===== config.mk =====
export PLATFORM = ihp-sg13g2
export DESIGN_NAME = hyper_burst_splitter
export DESIGN_NICKNAME = d
export VERILOG_FILES = /design/src/rtl/hyper_burst_splitter.sv
export SDC_FILE = /design/constraint.sdc
export NUM_CORES = 1
export LEC_CHECK = 0
export BUFFER_PORTS_ARGS = -buffer_cell sg13g2_buf_4
export CAP_MARGIN = 20
export CORE_ASPECT_RATIO = 0.5
export CORE_MARGIN = 22
export CORE_UTILIZATION = 30
export CTS_BUF_LIST = sg13g2_buf_2 sg13g2_buf_4 sg13g2_buf_8
export CTS_CLUSTER_DIAMETER = 30
export DETAILED_ROUTE_END_ITERATION = 8
export SLEW_MARGIN = 40
export SYNTH_ARGS = -nofsm -noshare
export SYNTH_HDL_FRONTEND = slang
export SYNTH_SLANG_ARGS = --single-unit

===== constraint.sdc =====
create_clock -name clk_i -period 6 [get_ports clk_i]
set_input_delay 0.3 -clock clk_i [delete_from_list [all_inputs] [get_ports clk_i]]
set_output_delay 0.3 -clock clk_i [all_outputs]
set_load 0.02 [all_outputs]

===== src/rtl/hyper_burst_splitter.sv =====
// hyper_burst_splitter
// Splits linear 16-bit-word burst commands into HyperBus PHY transactions that
// never cross a chip boundary and never exceed MaxBurstWords words.
//
// Ports
//   clk_i, rst_i                  clock, synchronous active-high reset
//   in_valid_i / in_ready_o       command handshake (ready only while idle)
//   in_addr_i, in_len_i           start byte address, length as words-1
//   in_write_i                    1 = write, 0 = read
//   out_valid_o / out_ready_i     PHY transaction handshake
//   out_cs_o, out_addr_o          chip index and chip-local byte address
//   out_len_o, out_write_o        words-1 of this transaction, direction
//   out_last_o                    final transaction of the command
//   err_o                         one-cycle pulse when a command is dropped
module hyper_burst_splitter #(
    parameter int unsigned AddrWidth     = 32,
    parameter int unsigned LenWidth      = 16,
    parameter int unsigned MaxBurstWords = 256,
    parameter int unsigned ChipAddrBits  = 23,
    parameter int unsigned NumChips      = 2,
    localparam int unsigned CsWidth      = (NumChips > 1) ? $clog2(NumChips) : 1
) (
    input  logic                    clk_i,
    input  logic                    rst_i,
    input  logic                    in_valid_i,
    output logic                    in_ready_o,
    input  logic [AddrWidth-1:0]    in_addr_i,
    input  logic [LenWidth-1:0]     in_len_i,
    input  logic                    in_write_i,
    output logic                    out_valid_o,
    input  logic                    out_ready_i,
    output logic [CsWidth-1:0]      out_cs_o,
    output logic [ChipAddrBits-1:0] out_addr_o,
    output logic [LenWidth-1:0]     out_len_o,
    output logic                    out_write_o,
    output logic                    out_last_o,
    output logic                    err_o
);

    localparam int unsigned RemW   = LenWidth + 1;
    localparam int unsigned BndW   = ChipAddrBits + 1;
    localparam int unsigned MaxW   = $clog2(MaxBurstWords + 1);
    localparam int unsigned WideW0 = (RemW > BndW) ? RemW : BndW;
    localparam int unsigned WideW  = (WideW0 > MaxW) ? WideW0 : MaxW;

    typedef enum logic [1:0] {IDLE, CALC, EMIT} state_e;

    state_e                  state_q;
    logic [CsWidth-1:0]      cur_chip_q;
    logic [ChipAddrBits-1:0] cur_local_q;
    logic [RemW-1:0]         rem_q;
    logic [RemW-1:0]         chunk_q;
    logic                    write_q;
    logic                    in_ready_q;
    logic                    out_valid_q;
    logic [CsWidth-1:0]      out_cs_q;
    logic [ChipAddrBits-1:0] out_addr_q;
    logic [LenWidth-1:0]     out_len_q;
    logic                    out_write_q;
    logic                    out_last_q;
    logic                    err_q;

    logic [CsWidth-1:0]      in_chip_d;
    logic                    in_bad_d;
    logic [BndW-1:0]         span_d;
    logic [BndW-1:0]         to_bnd_d;
    logic [WideW-1:0]        rem_w_d;
    logic [WideW-1:0]        max_w_d;
    logic [WideW-1:0]        bnd_w_d;
    logic [WideW-1:0]        chunk_w_d;
    logic [RemW-1:0]         chunk_d;
    logic [ChipAddrBits-1:0] next_local_d;
    logic [CsWidth-1:0]      next_chip_d;
    logic                    unused_addr_bits;

    // Bits above the chip field and byte bit 0 carry no meaning here.
    assign unused_addr_bits = ^in_addr_i;

    assign in_chip_d = in_addr_i[ChipAddrBits +: CsWidth];
    assign in_bad_d  = 32'(in_chip_d) >= NumChips;

    // Words left before the chip boundary; cur_local is always even.
    assign span_d   = (BndW'(1) << ChipAddrBits) - BndW'(cur_local_q);
    assign to_bnd_d = span_d >> 1;

    assign rem_w_d = WideW'(rem_q);
    assign max_w_d = WideW'(MaxBurstWords);
    assign bnd_w_d = WideW'(to_bnd_d);

    // chunk = min(remaining, max burst, words to boundary)
    always_comb begin
        chunk_w_d = rem_w_d;
        if (max_w_d < chunk_w_d) chunk_w_d = max_w_d;
        if (bnd_w_d < chunk_w_d) chunk_w_d = bnd_w_d;
    end

    // chunk never exceeds rem_q, so it always fits RemW bits.
    assign chunk_d = RemW'(chunk_w_d);

    // A chunk ends at most exactly on the boundary, so wrap lands on zero.
    assign next_local_d = cur_local_q + ChipAddrBits'({chunk_q, 1'b0});
    assign next_chip_d  = (32'(cur_chip_q) == NumChips - 1) ? '0 : cur_chip_q + CsWidth'(1);

    // Command FSM with registered outputs.
    always_ff @(posedge clk_i) begin
        if (rst_i) begin
            state_q     <= IDLE;
            cur_chip_q  <= '0;
            cur_local_q <= '0;
            rem_q       <= '0;
            chunk_q     <= '0;
            write_q     <= 1'b0;
            in_ready_q  <= 1'b1;
            out_valid_q <= 1'b0;
            out_cs_q    <= '0;
            out_addr_q  <= '0;
            out_len_q   <= '0;
            out_write_q <= 1'b0;
            out_last_q  <= 1'b0;
            err_q       <= 1'b0;
        end else begin
            err_q <= 1'b0;
            unique case (state_q)
                IDLE: begin
                    if (in_valid_i) begin
                        if (in_bad_d) begin
                            err_q <= 1'b1;
                        end else begin
                            cur_chip_q  <= in_chip_d;
                            cur_local_q <= {in_addr_i[ChipAddrBits-1:1], 1'b0};
                            rem_q       <= RemW'(in_len_i) + RemW'(1);
                            write_q     <= in_write_i;
                            in_ready_q  <= 1'b0;
                            state_q     <= CALC;
                        end
                    end
                end
                CALC: begin
                    chunk_q     <= chunk_d;
                    out_cs_q    <= cur_chip_q;
                    out_addr_q  <= cur_local_q;
                    out_len_q   <= LenWidth'(chunk_d - RemW'(1));
                    out_write_q <= write_q;
                    out_last_q  <= (chunk_d == rem_q);
                    out_valid_q <= 1'b1;
                    state_q     <= EMIT;
                end
                EMIT: begin
                    if (out_ready_i) begin
                        out_valid_q <= 1'b0;
                        if (out_last_q) begin
                            in_ready_q <= 1'b1;
                            state_q    <= IDLE;
                        end else begin
                            rem_q       <= rem_q - chunk_q;
                            cur_local_q <= next_local_d;
                            if (next_local_d == '0) cur_chip_q <= next_chip_d;
                            state_q     <= CALC;
                        end
                    end
                end
                default: state_q <= IDLE;
            endcase
        end
    end

    assign in_ready_o  = in_ready_q;
    assign out_valid_o = out_valid_q;
    assign out_cs_o    = out_cs_q;
    assign out_addr_o  = out_addr_q;
    assign out_len_o   = out_len_q;
    assign out_write_o = out_write_q;
    assign out_last_o  = out_last_q;
    assign err_o       = err_q;

endmodule


# Yosys cells after proc, flatten, opt, wreduce, memory -nomap -nowiden
# Cells that the tools add are included.
# word_totals
ff_bits	105
input_bits	53
output_inout_bits	45
wordCells	65
# op_classes
add_sub_neg	6
order_cmp	2
n_eq_ne	8
mux	26
n_reduce_logical	10
# op_table
operator	n
two-way mux 17 bit	5
two-way mux 23 bit	3
one-hot mux 23 bit (2 select lines)	1
one-hot mux 17 bit (2 select lines)	1
subtractor 24 x 23 -> 24 bit (first input constant)	1
adder 23 x 18 -> 23 bit	1
zero test 23 bit	1
< comparator 23 x 17 -> 1 bit	1
adder 16 x 1 -> 17 bit (second input constant)	1
== test 17 bit	1
< comparator 9 x 17 -> 1 bit (first input constant)	1
subtractor 17 bit	1
subtractor 16 x 1 -> 16 bit (second input constant)	1
two-way mux 1 bit	10
inequality test 2 bit (second input constant)	5
AND reduction 4 bit	2
one-hot mux 1 bit (2 select lines)	3
one-hot mux 2 bit (3 select lines)	1
AND reduction 2 bit	3
AND reduction 5 bit	1
two-way mux 2 bit	2
nonzero test 2 bit	2
== test 2 x 1 -> 1 bit (second input constant)	1
== test 2 bit (second input constant)	1
2 further kinds	2

# Longest topological paths before layout
# Gate-level depths: netlist (run 1).
# logic_depth
ltp_word	6
depth_mapped	16
depth_no_buf	11

# Least setup slack after synthesis (run 1)
# No wires, ideal clock.
# synth_path
path_type	register to register
startpoint	register chunk_q[0]
endpoint	register cur_chip_q
setup_ns	0.138
arrival_ns	1.963
required_ns	5.862
slack_ns	3.899
path_stages_with_launch	16
path_buffers	4
synth_period_minus_slack_ns	2.101
cell_sequence	dfrbpq_1 > buf_8 > and2_1 > buf_4 > a221oi_1 > o21ai_1 > a221oi_1 > nor4_1 > or3_1 > buf_4 > nand3_1 > buf_4 > mux2_1 > nand4_1 > a21o_1 > a221oi_1
# synth_via
elab_chain_len	4
# synth_rtl
element	line_no	text
from (decl)	52	logic [RemW-1:0] chunk_q;
from (signal assigned)	139	chunk_q <= chunk_d;
adder 23 x 18 -> 23 bit	101	assign next_local_d = cur_local_q + ChipAddrBits'({chunk_q, 1'b0});
zero test 23 bit	157	if (next_local_d == '0) cur_chip_q <= next_chip_d;
inequality test 2 bit (no line)	-	
AND reduction 5 bit (no line)	-	
to (signal assigned)	129	cur_chip_q <= in_chip_d;
to (signal assigned)	157	
to (decl)	49	logic [CsWidth-1:0] cur_chip_q;
# No other way between the ends.
# A chain may end at the register's enable or synchronous reset.

# Worst setup path after layout (run 1)
# layout_path
startpoint	register rem_q[0]
endpoint	register out_len_q[4] (netlist: out_len_o[4])
# layout_via
elab_chain_len	5
# layout_rtl
element	line_no	text
from (decl)	51	logic [RemW-1:0] rem_q;
from (signal assigned)	131	rem_q <= RemW'(in_len_i) + RemW'(1);
from (signal assigned)	155	rem_q <= rem_q - chunk_q;
< comparator 9 x 17 -> 1 bit	93	if (max_w_d < chunk_w_d) chunk_w_d = max_w_d;
two-way mux 17 bit *	93	
< comparator 23 x 17 -> 1 bit	94	if (bnd_w_d < chunk_w_d) chunk_w_d = bnd_w_d;
two-way mux 17 bit *	94	
subtractor 16 x 1 -> 16 bit *	142	out_len_q <= LenWidth'(chunk_d - RemW'(1));
to (signal assigned)	142	
to (decl)	58	logic [LenWidth-1:0] out_len_q;
# Mark *: on every way between the ends. The rest lies on a longest branch, timed or not.

==> results of run 1 <==
-- power groups by stage --
stage / registers, mW / logic (mW) / clock network (mW)
detailed placement: 0.882 / 0.292 / 0
floorplan: 0.867 / 0.214 / 0
global route: 0.878 / 0.328 / 0.404
finish: 0.874 / 0.295 / 0.372
global placement: 0.880 / 0.286 / 0
CTS: 0.874 / 0.293 / 0.382
-- through the flow --
stage	setup slack (ns)	power, mW
after floorplan	3.90	1.08
after global placement	3.27	1.17
after detailed placement	3.23	1.17
after CTS	3.19	1.55
after global routing	2.89	1.61
final	3.14	1.54
-- metal layers --
layer / up-vias / share of wire
Metal1: 3509 / -
Metal2: 3062 / 0.53
Metal3: 147 / 0.44
Metal4: 4 / 0.026
Metal5: - / 0.00040
-- area by class of cell --
| class | instances | area share |
|---|---|---|
| clock buffers | 17 | 0.0281 |
| clock inverters | 8 | 0.00305 |
| inverters | 33 | 0.0126 |
| multi-input cells | 705 | 0.479 |
| flip-flops and latches | 88 | 0.302 |
| tie cells | 90 | 0.0458 |
| repair buffers | 169 | 0.130 |
-- final timing paths --
| kind | startpoint | to | slack, ns | depth (start not counted) |
|---|---|---|---|---|
| setup reg to reg | rem_q[0]$_SDFFE_PP0P_ | out_len_o[4]$_SDFFE_PP0P_ | 3.14 | 13 |
| setup / recovery | rem_q[0]$_SDFFE_PP0P_ | out_len_o[4]$_SDFFE_PP0P_ | 3.14 | 13 |
| hold reg to reg | out_len_o[0]$_SDFFE_PP0P_ | out_len_o[0]$_SDFFE_PP0P_ | 0.30 | 2 |
| hold / removal | in_write_i | write_q$_SDFFE_PP0P_ | 0.24 | 3 |
-- cells by family (layout without fill, tap and decap cells) --
kind of cell | Yosys count | after routing
AND/OR/NAND/NOR | 398 | 398
buffers and inverters | 142 | 227
XOR/XNOR | 42 | 42
other | 2 | 90
AO/OA/AOI/OAI | 242 | 242
flip-flops | 88 | 88
multiplexers | 23 | 23
-- cell usage after synthesis, drive strengths merged, types with 14 or more instances --
| cell | instances |
|---|---|
| nor2 | 78 |
| and2 | 17 |
| nand2 | 138 |
| a21o | 23 |
| nand3 | 29 |
| xnor2 | 28 |
| a221oi | 21 |
| nor3 | 44 |
| nand2b | 18 |
| a21oi | 86 |
| mux2 | 23 |
| buf | 109 |
| o21ai | 95 |
| a22oi | 17 |
| dfrbpq | 88 |
| inv | 33 |
| xor2 | 14 |
-- worst max-delay path, stage by stage (launching register included) --
cell	delay [ns]
dfrbpq_1	0.23
or3_1	0.23
nor4_1	0.52
nand2_1	0.17
a21oi_1	0.26
o21ai_1	0.09
nor3_1	0.12
a21oi_1	0.17
buf_1	0.21
buf_1	0.20
buf_1	0.19
mux2_1	0.16
o21ai_1	0.08
and2_1	0.10
-- flip-flops by register name (all words and copies together) (netlist names) --
signal       flops
cur_local_q     22
out_addr_o      22
rem_q           17
chunk_q          9
out_len_o        9
state_q          2
cur_chip_q       1
in_ready_o       1
out_cs_o         1
out_last_o       1
out_valid_o      1
out_write_o      1
write_q          1
==> flow_metrics.env, run 1 <==
export IMPL_rows=37
export IMPL_clk_pin_slew_worst_paths_ns=0.03
export IMPL_route_vias_total=6722
export IMPL_vias_per_cell=6.06
export IMPL_synth_top_area_share=0.353
export IMPL_drive_gt1_frac=0.0928
export IMPL_cts_hold_buf=0
export IMPL_switching_share=0.238
export IMPL_fill_cells=2627
export IMPL_max_freq_mhz=350
export IMPL_yosysWarnings=1
export IMPL_finish_utilization=0.358
export IMPL_comb_power_share=0.191
export IMPL_peakVddDrop_mv=1.33
export IMPL_place_congestion=0.494
export IMPL_synth_area_um2=12200
export IMPL_grt_pass1_vias=6818
export IMPL_leakage_nw=1650
export IMPL_syn2layout_area_growth_pct=16.9
export IMPL_hold_viol_final=0
export IMPL_die_area_um2=61500
export IMPL_cts_buffers=17
export IMPL_grtUsagemetal3=0.0951
export IMPL_fin_crit_sh=0.477
export IMPL_p_switching_mw=0.368
export IMPL_firstDrtPassIters=4
export IMPL_wl_per_cell_um=25.1
export IMPL_antenna_found_initial=0
export IMPL_syn_inst=937
export IMPL_synth_cell_types=31
export IMPL_drt_initial_drc_count=320
export IMPL_final_cell_mix="138 x nand2_1, 95 x o21ai_1, 88 x dfrbpq_1, 88 x tiehi"
export IMPL_outcome="finished with violations"
export IMPL_worst_slew_pin_slew_ns=0.608
export IMPL_wl_metal4_um=734
export IMPL_dp_cells=1085
export IMPL_synthMuxAreaShare=0.0342
export IMPL_ios=98
export IMPL_start_kind="register"
export IMPL_grt_max_degree=17
export IMPL_wl_um=27800
export IMPL_max_slew_margin=0.758
export IMPL_num_tap_cells=0
export IMPL_cts_path_max_buffers=2
export IMPL_coreArea_um2=39900
export IMPL_violations="max-fanout violations"
export IMPL_worstPathRequired_ns=6.12
export IMPL_yosys_area_share_simple=0.276
export IMPL_n_antenna_cell=0
export IMPL_initial_utilization=0.306
export IMPL_wl_metal3_um=12300
export IMPL_yosysSeqAreaShare=0.353
export IMPL_fin_nets=1157
export IMPL_p_int_mw=1.17
export IMPL_finalSetupViolations=0
export IMPL_finClkSkew_ns=0.00813
export IMPL_cts_setup_buffers=0
export IMPL_synth_seq_cells=88
export IMPL_cts_resized_gates=0
export IMPL_multiInputGateArea_um2=6830
export IMPL_use_metal4=0.000359
export IMPL_wl_metal2_um=14800
export IMPL_fin_hold_ws_ns=0.243
export IMPL_synth_main_ff_cell="dfrbpq_1"
export IMPL_cts_tree="built"
export IMPL_die_h_um=187
export IMPL_synth_comb_area_leader="simple AND/OR/NAND/NOR gates"
export IMPL_grt_pass1_wl_um=44300
export IMPL_end_kind="register"
export IMPL_synth_xor_area_frac=0.0499
export IMPL_power_frac_clock=0.242
export IMPL_path_max_fanout=8
export IMPL_slew_violations=0
export IMPL_yosys_top_cells_area="dfrbpq_1 35%, nand2_1 8.2%, o21ai_1 7.1%"
export IMPL_fin_cells=1110
export IMPL_clock_latency_ns=0.24
export IMPL_drtAntennaViolNets=0
export IMPL_port_buffers=86
export IMPL_clock_sinks=88
export IMPL_grt_ovfl_total=0
export IMPL_final_common_cell="nand2_1"
export IMPL_die_w_um=329
export IMPL_finalSetupTns_ns=0
export IMPL_maxCapViolations=0
export IMPL_setup_worst_path_class="reg2reg"
export IMPL_place_area_um2=13800
export IMPL_synth_compound_area_share=0.199
export IMPL_pwr_share_seq=0.567
export IMPL_dp_hpwl_um=22500
export IMPL_drv_fanout=1
export IMPL_power_density_nw_per_um2=108
export IMPL_track_usage=0.0607
export IMPL_arrival_ns=2.98
export IMPL_metal2_usage=0.154
export IMPL_htreeDepth=4
export IMPL_seq_area_um2=4310
export IMPL_fin_crit_ns=2.86
export IMPL_hold_class="in2reg"
export IMPL_rsz0062_at_grt="no"
export IMPL_cts_root_buffer="buf_8"
export IMPL_avgSynthCellArea_um2=13.0
export IMPL_synth_top_cell_by_area="dfrbpq_1"
export IMPL_post_route_drc_count=0
export IMPL_grt_busiest_layer="Metal2"
export IMPL_final_area_um2=14300
Note: power is estimated with default switching activity, not from simulation.
==> run 2: changes to the inputs <==
Clock period 6 ns to 2.5 ns, I/O delays scaled along.
==> run 2 against run 1 <==
Design area grew 1.6%. Largest power group unchanged. Global-route usage grew 0.19 points. Highest routed layer unchanged. Largest cell class unchanged. Total power grew 140%. Sequential cell count is the same. Die area is the same. Critical path depth shrank 1. The run still ends with max-fanout violations unresolved. Clock skew grew 0.0047 ns.
==> flow_metrics.env, run 2 (synthesized netlist as in run 1, its figures left out) <==
export IMPL_slew_violations=0
export IMPL_peakVddDrop_mv=2.73
export IMPL_coreArea_um2=39900
export IMPL_grt_pass1_wl_um=45400
export IMPL_rows=37
export IMPL_switching_share=0.239
export IMPL_pwr_share_seq=0.566
export IMPL_place_congestion=0.493
export IMPL_final_common_cell="nand2_1"
export IMPL_worst_slew_pin_slew_ns=0.445
export IMPL_drive_gt1_frac=0.101
export IMPL_port_buffers=86
export IMPL_wl_um=28700
export IMPL_worstPathRequired_ns=2.59
export IMPL_violations="max-fanout violations"
export IMPL_startpoint="chunk_q[0]$_SDFFE_PP0P_"
export IMPL_wl_per_cell_um=25.3
export IMPL_hold_start="in_write_i"
export IMPL_comb_power_share=0.196
export IMPL_drtAntennaViolNets=0
export IMPL_rsz0062_at_grt="no"
export IMPL_grt_pass1_vias=6945
export IMPL_route_vias_total=6810
export IMPL_end_kind="register"
export IMPL_final_cell_mix="138 x nand2_1, 102 x buf_1, 95 x o21ai_1"
export IMPL_fin_crit_ns=2.34
export IMPL_grt_ovfl_total=0
export IMPL_clock_sinks=88
export IMPL_antenna_found_initial=0
export IMPL_p_switching_mw=0.889
export IMPL_hold_class="in2reg"
export IMPL_path_max_fanout=5
export IMPL_leakage_nw=1650
export IMPL_finalSetupViolations=0
export IMPL_dp_hpwl_um=23500
export IMPL_p_int_mw=2.82
export IMPL_finalSetupTns_ns=0
export IMPL_cts_tree="built"
export IMPL_finClkSkew_ns=0.0128
export IMPL_post_route_drc_count=0
export IMPL_power_density_nw_per_um2=256
export IMPL_cts_buffers=17
export IMPL_die_w_um=329
export IMPL_cts_hold_buf=0
export IMPL_firstDrtPassIters=5
export IMPL_htreeDepth=4
export IMPL_hold_viol_final=0
export IMPL_n_antenna_cell=0
export IMPL_setup_worst_path_class="reg2reg"
export IMPL_clk_pin_slew_worst_paths_ns=0.03
export IMPL_vias_per_cell=6.01
export IMPL_maxCapViolations=0
export IMPL_final_area_um2=14500
export IMPL_grt_max_degree=17
export IMPL_power_frac_clock=0.238
export IMPL_reg2reg_from="chunk_q[0]$_SDFFE_PP0P_"
export IMPL_syn2layout_area_growth_pct=18.8
export IMPL_cts_path_max_buffers=2
export IMPL_power_mw=3.71
export IMPL_cts_root_buffer="buf_8"
export IMPL_start_kind="register"
export IMPL_fin_nets=1181
export IMPL_max_slew_margin=0.823
export IMPL_clock_latency_ns=0.24
export IMPL_track_usage=0.0626
export IMPL_drt_initial_drc_count=334
export IMPL_place_area_um2=14000
export IMPL_arrival_ns=2.42
export IMPL_drv_fanout=1
export IMPL_max_freq_mhz=428
export IMPL_ios=98
export IMPL_num_tap_cells=0
export IMPL_die_area_um2=61500
export IMPL_fin_crit_sh=0.934
export IMPL_initial_utilization=0.306
export IMPL_outcome="finished with violations"
export IMPL_die_h_um=187
run 2: cell count changes in the layout (fill, tap and decap cells not counted), moves of 3 or more:
cell    delta
buf_1     +19
buf_2      +4
nor4_1     -3
nor4_2     +3
run 2: through the flow:
stage | hold WS (ns) | utilization | std cells | worst slack, ns
after global routing | 0.0404 | 0.364 | 1134 | 0.000719
after global placement | 0.289 | 0.350 | 1104 | 0.191
after detailed placement | 0.293 | 0.350 | 1104 | 0.110
after CTS | 0.0518 | 0.361 | 1129 | 0.0720
final | 0.0691 | 0.364 | 1134 | 0.165
after floorplan | 0.234 | - | 1025 | 0.399
run 2: final timing paths:
| path | to | slack (ns) | cells after the start |
|---|---|---|---|
| max | cur_chip_q$_SDFFE_PP0P_ | 0.16 | 12 |
| min | write_q$_SDFFE_PP0P_ | 0.07 | 3 |
| max reg2reg | cur_chip_q$_SDFFE_PP0P_ | 0.16 | 12 |
| min reg2reg | out_len_o[3]$_SDFFE_PP0P_ | 0.30 | 2 |
run 2: cell type report:
| class | instances | area [um2] |
|---|---|---|
| Fill cell | 2620 | 25400 |
| Multi-Input combinational cell | 705 | 6870 |
| Sequential cell | 88 | 4310 |
| Timing Repair Buffer | 193 | 2040 |
| Tie cell | 90 | 653 |
| Clock buffer | 17 | 401 |
| Inverter | 33 | 180 |
| Clock inverter | 8 | 43.5 |
run 2: critical path, stage by stage (launching register included):
cell	delay, ns
dfrbpq_1	0.22
and2_1	0.14
a221oi_1	0.29
o21ai_1	0.16
buf_1	0.13
nand2_1	0.08
mux2_1	0.18
nor4_2	0.17
nand4_1	0.17
a221oi_1	0.15
nand4_1	0.19
a21o_1	0.16
a221oi_1	0.14
run 2: power by group through the flow:
| stage | Sequential (mW) | Clock, mW | Combinational (mW) |
|---|---|---|---|
| 2_1_floorplan | 2.08 | 0 | 0.514 |
| 3_5_place_dp | 2.12 | 0 | 0.714 |
| 3_3_place_gp | 2.11 | 0 | 0.701 |
| 4_1_cts | 2.10 | 0.918 | 0.717 |
| 6_report | 2.10 | 0.885 | 0.726 |
| 5_1_grt | 2.11 | 0.968 | 0.803 |
run 2: repair_timing:
item,in CTS,in global routing
setup buffers,0,5
gates resized for setup,0,7
endpoints found under the setup margin,0,1
run 2: layer usage:
metal   share of wire  vias up  wire [um]  track usage
Metal1              -     3557          -            -
Metal2           0.53     3073      15100        0.157
Metal3           0.44      176      12700       0.0998
Metal4          0.030        4        869     0.000647
Metal5        0.00084        -         24            0
==> run 3: changes to the inputs <==
--- a/config.mk
+++ b/config.mk
@@ -14,4 +14,5 @@
 export CTS_CLUSTER_DIAMETER = 30
 export DETAILED_ROUTE_END_ITERATION = 8
+export RECOVER_POWER = 25
 export SLEW_MARGIN = 40
 export SYNTH_ARGS = -nofsm -noshare
==> constraint.sdc (replaced) <==
create_clock -name clk_i -period 2.5 [get_ports clk_i]
set_input_delay 0.125 -clock clk_i [delete_from_list [all_inputs] [get_ports clk_i]]
set_output_delay 0.125 -clock clk_i [all_outputs]
set_load 0.005 [all_outputs]
==> run 3 against run 2 <==
The run still ends with max-fanout violations unresolved. Sequential cell count is the same. First-iteration DRC count grew 2.4%. Combinational power shrank 3%. Wire length is essentially flat. Die area is the same. Highest routed layer unchanged.
==> flow_metrics.env, run 3 (synthesized netlist as in run 1, its figures left out) <==
export IMPL_die_area_um2=61500
export IMPL_fin_cells=1134
export IMPL_wl_metal3_um=12700
export IMPL_leakage_nw=1640
export IMPL_power_frac_clock=0.240
export IMPL_start_kind="register"
export IMPL_final_cell_mix="138 x nand2_1, 105 x buf_1, 95 x o21ai_1"
export IMPL_final_common_cell="nand2_1"
export IMPL_wl_metal2_um=15200
export IMPL_cts_path_max_buffers=2
export IMPL_power_density_nw_per_um2=255
export IMPL_finClkSkew_ns=0.0126
export IMPL_comb_power_share=0.191
export IMPL_rsz0062_at_grt="no"
export IMPL_grt_ovfl_total=0
export IMPL_fin_crit_sh=0.927
export IMPL_peakVddDrop_mv=2.73
export IMPL_outcome="finished with violations"
export IMPL_syn2layout_area_growth_pct=18.6
export IMPL_end_kind="register"
export IMPL_num_tap_cells=0
export IMPL_cts_root_buffer="buf_8"
export IMPL_hold_start="in_write_i"
export IMPL_coreArea_um2=39900
export IMPL_htreeDepth=4
export IMPL_firstDrtPassIters=4
export IMPL_grt_pass1_vias=6945
export IMPL_vias_per_cell=6.00
export IMPL_worstPathRequired_ns=2.59
export IMPL_fin_nets=1181
export IMPL_setup_worst_path_class="reg2reg"
export IMPL_fin_crit_ns=2.32
export IMPL_clock_latency_ns=0.24
export IMPL_place_congestion=0.493
export IMPL_ios=98
export IMPL_crit_path_top_delay_cell="a221oi_1"
export IMPL_wl_per_cell_um=25.3
export IMPL_drv_fanout=1
export IMPL_fill_cells=2622
export IMPL_drtAntennaViolNets=0
export IMPL_track_usage=0.0626
export IMPL_cp_cell_sequence="and2_1 -> a221oi_1 -> o21ai_1 -> buf_1 -> nand2_1 -> mux2_1 -> nor4_2 -> nand4_1 -> a221oi_1 -> nand4_1 -> a21o_1 -> a221oi_1"
export IMPL_p_int_mw=2.82
export IMPL_dp_cells=1104
export IMPL_rr_worst_depth=12
export IMPL_initial_utilization=0.306
export IMPL_die_h_um=187
export IMPL_path_max_fanout=5
export IMPL_finalSetupTns_ns=0
export IMPL_n_antenna_cell=0
export IMPL_cts_tree="built"
export IMPL_drive_gt1_frac=0.0732
export IMPL_post_route_drc_count=0
export IMPL_route_vias_total=6809
export IMPL_hold_viol_final=0
export IMPL_slowest_delay_ns=0.29
export IMPL_p_switching_mw=0.873
export IMPL_wl_metal4_um=857
export IMPL_wl_um=28700
export IMPL_violations="max-fanout violations"
export IMPL_switching_share=0.236
export IMPL_hold_path_end="write_q$_SDFFE_PP0P_"
export IMPL_die_w_um=329
export IMPL_worst_slew_pin_slew_ns=0.438
export IMPL_max_freq_mhz=431
export IMPL_cts_buffers=17
export IMPL_max_slew_margin=0.825
export IMPL_timing_rr_end="cur_chip_q$_SDFFE_PP0P_"
export IMPL_finalSetupViolations=0
export IMPL_arrival_ns=2.41
export IMPL_drt_initial_drc_count=342
export IMPL_pwr_share_seq=0.569
export IMPL_hold_class="in2reg"
export IMPL_clock_sinks=88
export IMPL_cpMostUsedCell="a221oi_1"
export IMPL_rows=37
export IMPL_antenna_found_initial=0
export IMPL_whs_path_depth=3
export IMPL_dp_hpwl_um=23500
export IMPL_port_buffers=86
export IMPL_ff2ff_setup_slack_ns=0.18
export IMPL_grt_pass1_wl_um=45400
export IMPL_grt_max_degree=17
export IMPL_slew_violations=0
export IMPL_maxCapViolations=0
export IMPL_clk_pin_slew_worst_paths_ns=0.03
export IMPL_reg2reg_from="chunk_q[0]$_SDFFE_PP0P_"
[run 3: timing repair]
action                     CTS  global route
setup buffers                0             5
setup endpoints to repair    0             1
hold buffers                 0             0
gates resized for setup      0             7
[run 3: power by group through the flow]
stage          clock (mW)  sequential [mW]  combinational (mW)
6_report            0.887             2.10               0.706
5_1_grt             0.968             2.11               0.782
4_1_cts             0.918             2.10               0.701
3_5_place_dp            0             2.12               0.698
3_3_place_gp            0             2.11               0.685
2_1_floorplan           0             2.07               0.512
[run 3: through the flow]
step	hold WS, ns	power [mW]	area, um2	util	setup WS, ns
after floorplan	0.234	2.58	12800	-	0.399
after CTS	0.0518	3.72	14400	0.361	0.0720
after detailed placement	0.293	2.82	14000	0.350	0.110
after global routing	0.0404	3.86	14500	0.363	0.000719
final	0.0687	3.69	14500	0.363	0.182
after global placement	0.289	2.80	14000	0.350	0.191
[run 3: worst max path at each step]
stage | endpoint | cells after the start | slack (ns) | startpoint
6_report | cur_chip_q$_SDFFE_PP0P_ | 12 | 0.18 | chunk_q[0]$_SDFFE_PP0P_
5_1_grt | rem_q[15]$_SDFFE_PP0P_ | 12 | 0.0007 | chunk_q[1]$_SDFFE_PP0P_
3_5_place_dp | cur_chip_q$_SDFFE_PP0P_ | 12 | 0.11 | cur_local_q[2]$_SDFFE_PP0P_
3_3_place_gp | cur_chip_q$_SDFFE_PP0P_ | 12 | 0.19 | chunk_q[0]$_SDFFE_PP0P_
2_1_floorplan | cur_chip_q$_SDFFE_PP0P_ | 15 | 0.40 | chunk_q[0]$_SDFFE_PP0P_
4_1_cts | cur_chip_q$_SDFFE_PP0P_ | 12 | 0.07 | cur_local_q[2]$_SDFFE_PP0P_
[run 3: worst max-delay path: cells and delay by family (launching register included)]
family | cells | cell delay [ns]
DFF | 1 | 0.22
muxes | 1 | 0.18
AOI/OAI and AO/OA | 5 | 0.90
and+or+nand+nor | 5 | 0.73
buffers and inverters | 1 | 0.13
[run 3: routing by layer]
layer | share of wire | up-vias | GRT usage
Metal1 | - | 3553 | -
Metal2 | 0.53 | 3094 | 0.157
Metal3 | 0.44 | 159 | 0.0998
Metal4 | 0.030 | 3 | 0.000647
Metal5 | 0.00017 | - | 0
[run 3: layout make-up]
type / count / area (um2) / share of cell area
Clock buffer: 17 / 401 / 0.0277
Clock inverter: 8 / 43.5 / 0.00301
Inverter: 33 / 180 / 0.0124
Multi-Input combinational cell: 705 / 6870 / 0.474
Sequential cell: 88 / 4310 / 0.298
Tie cell: 90 / 653 / 0.0451
Timing Repair Buffer: 193 / 2020 / 0.139
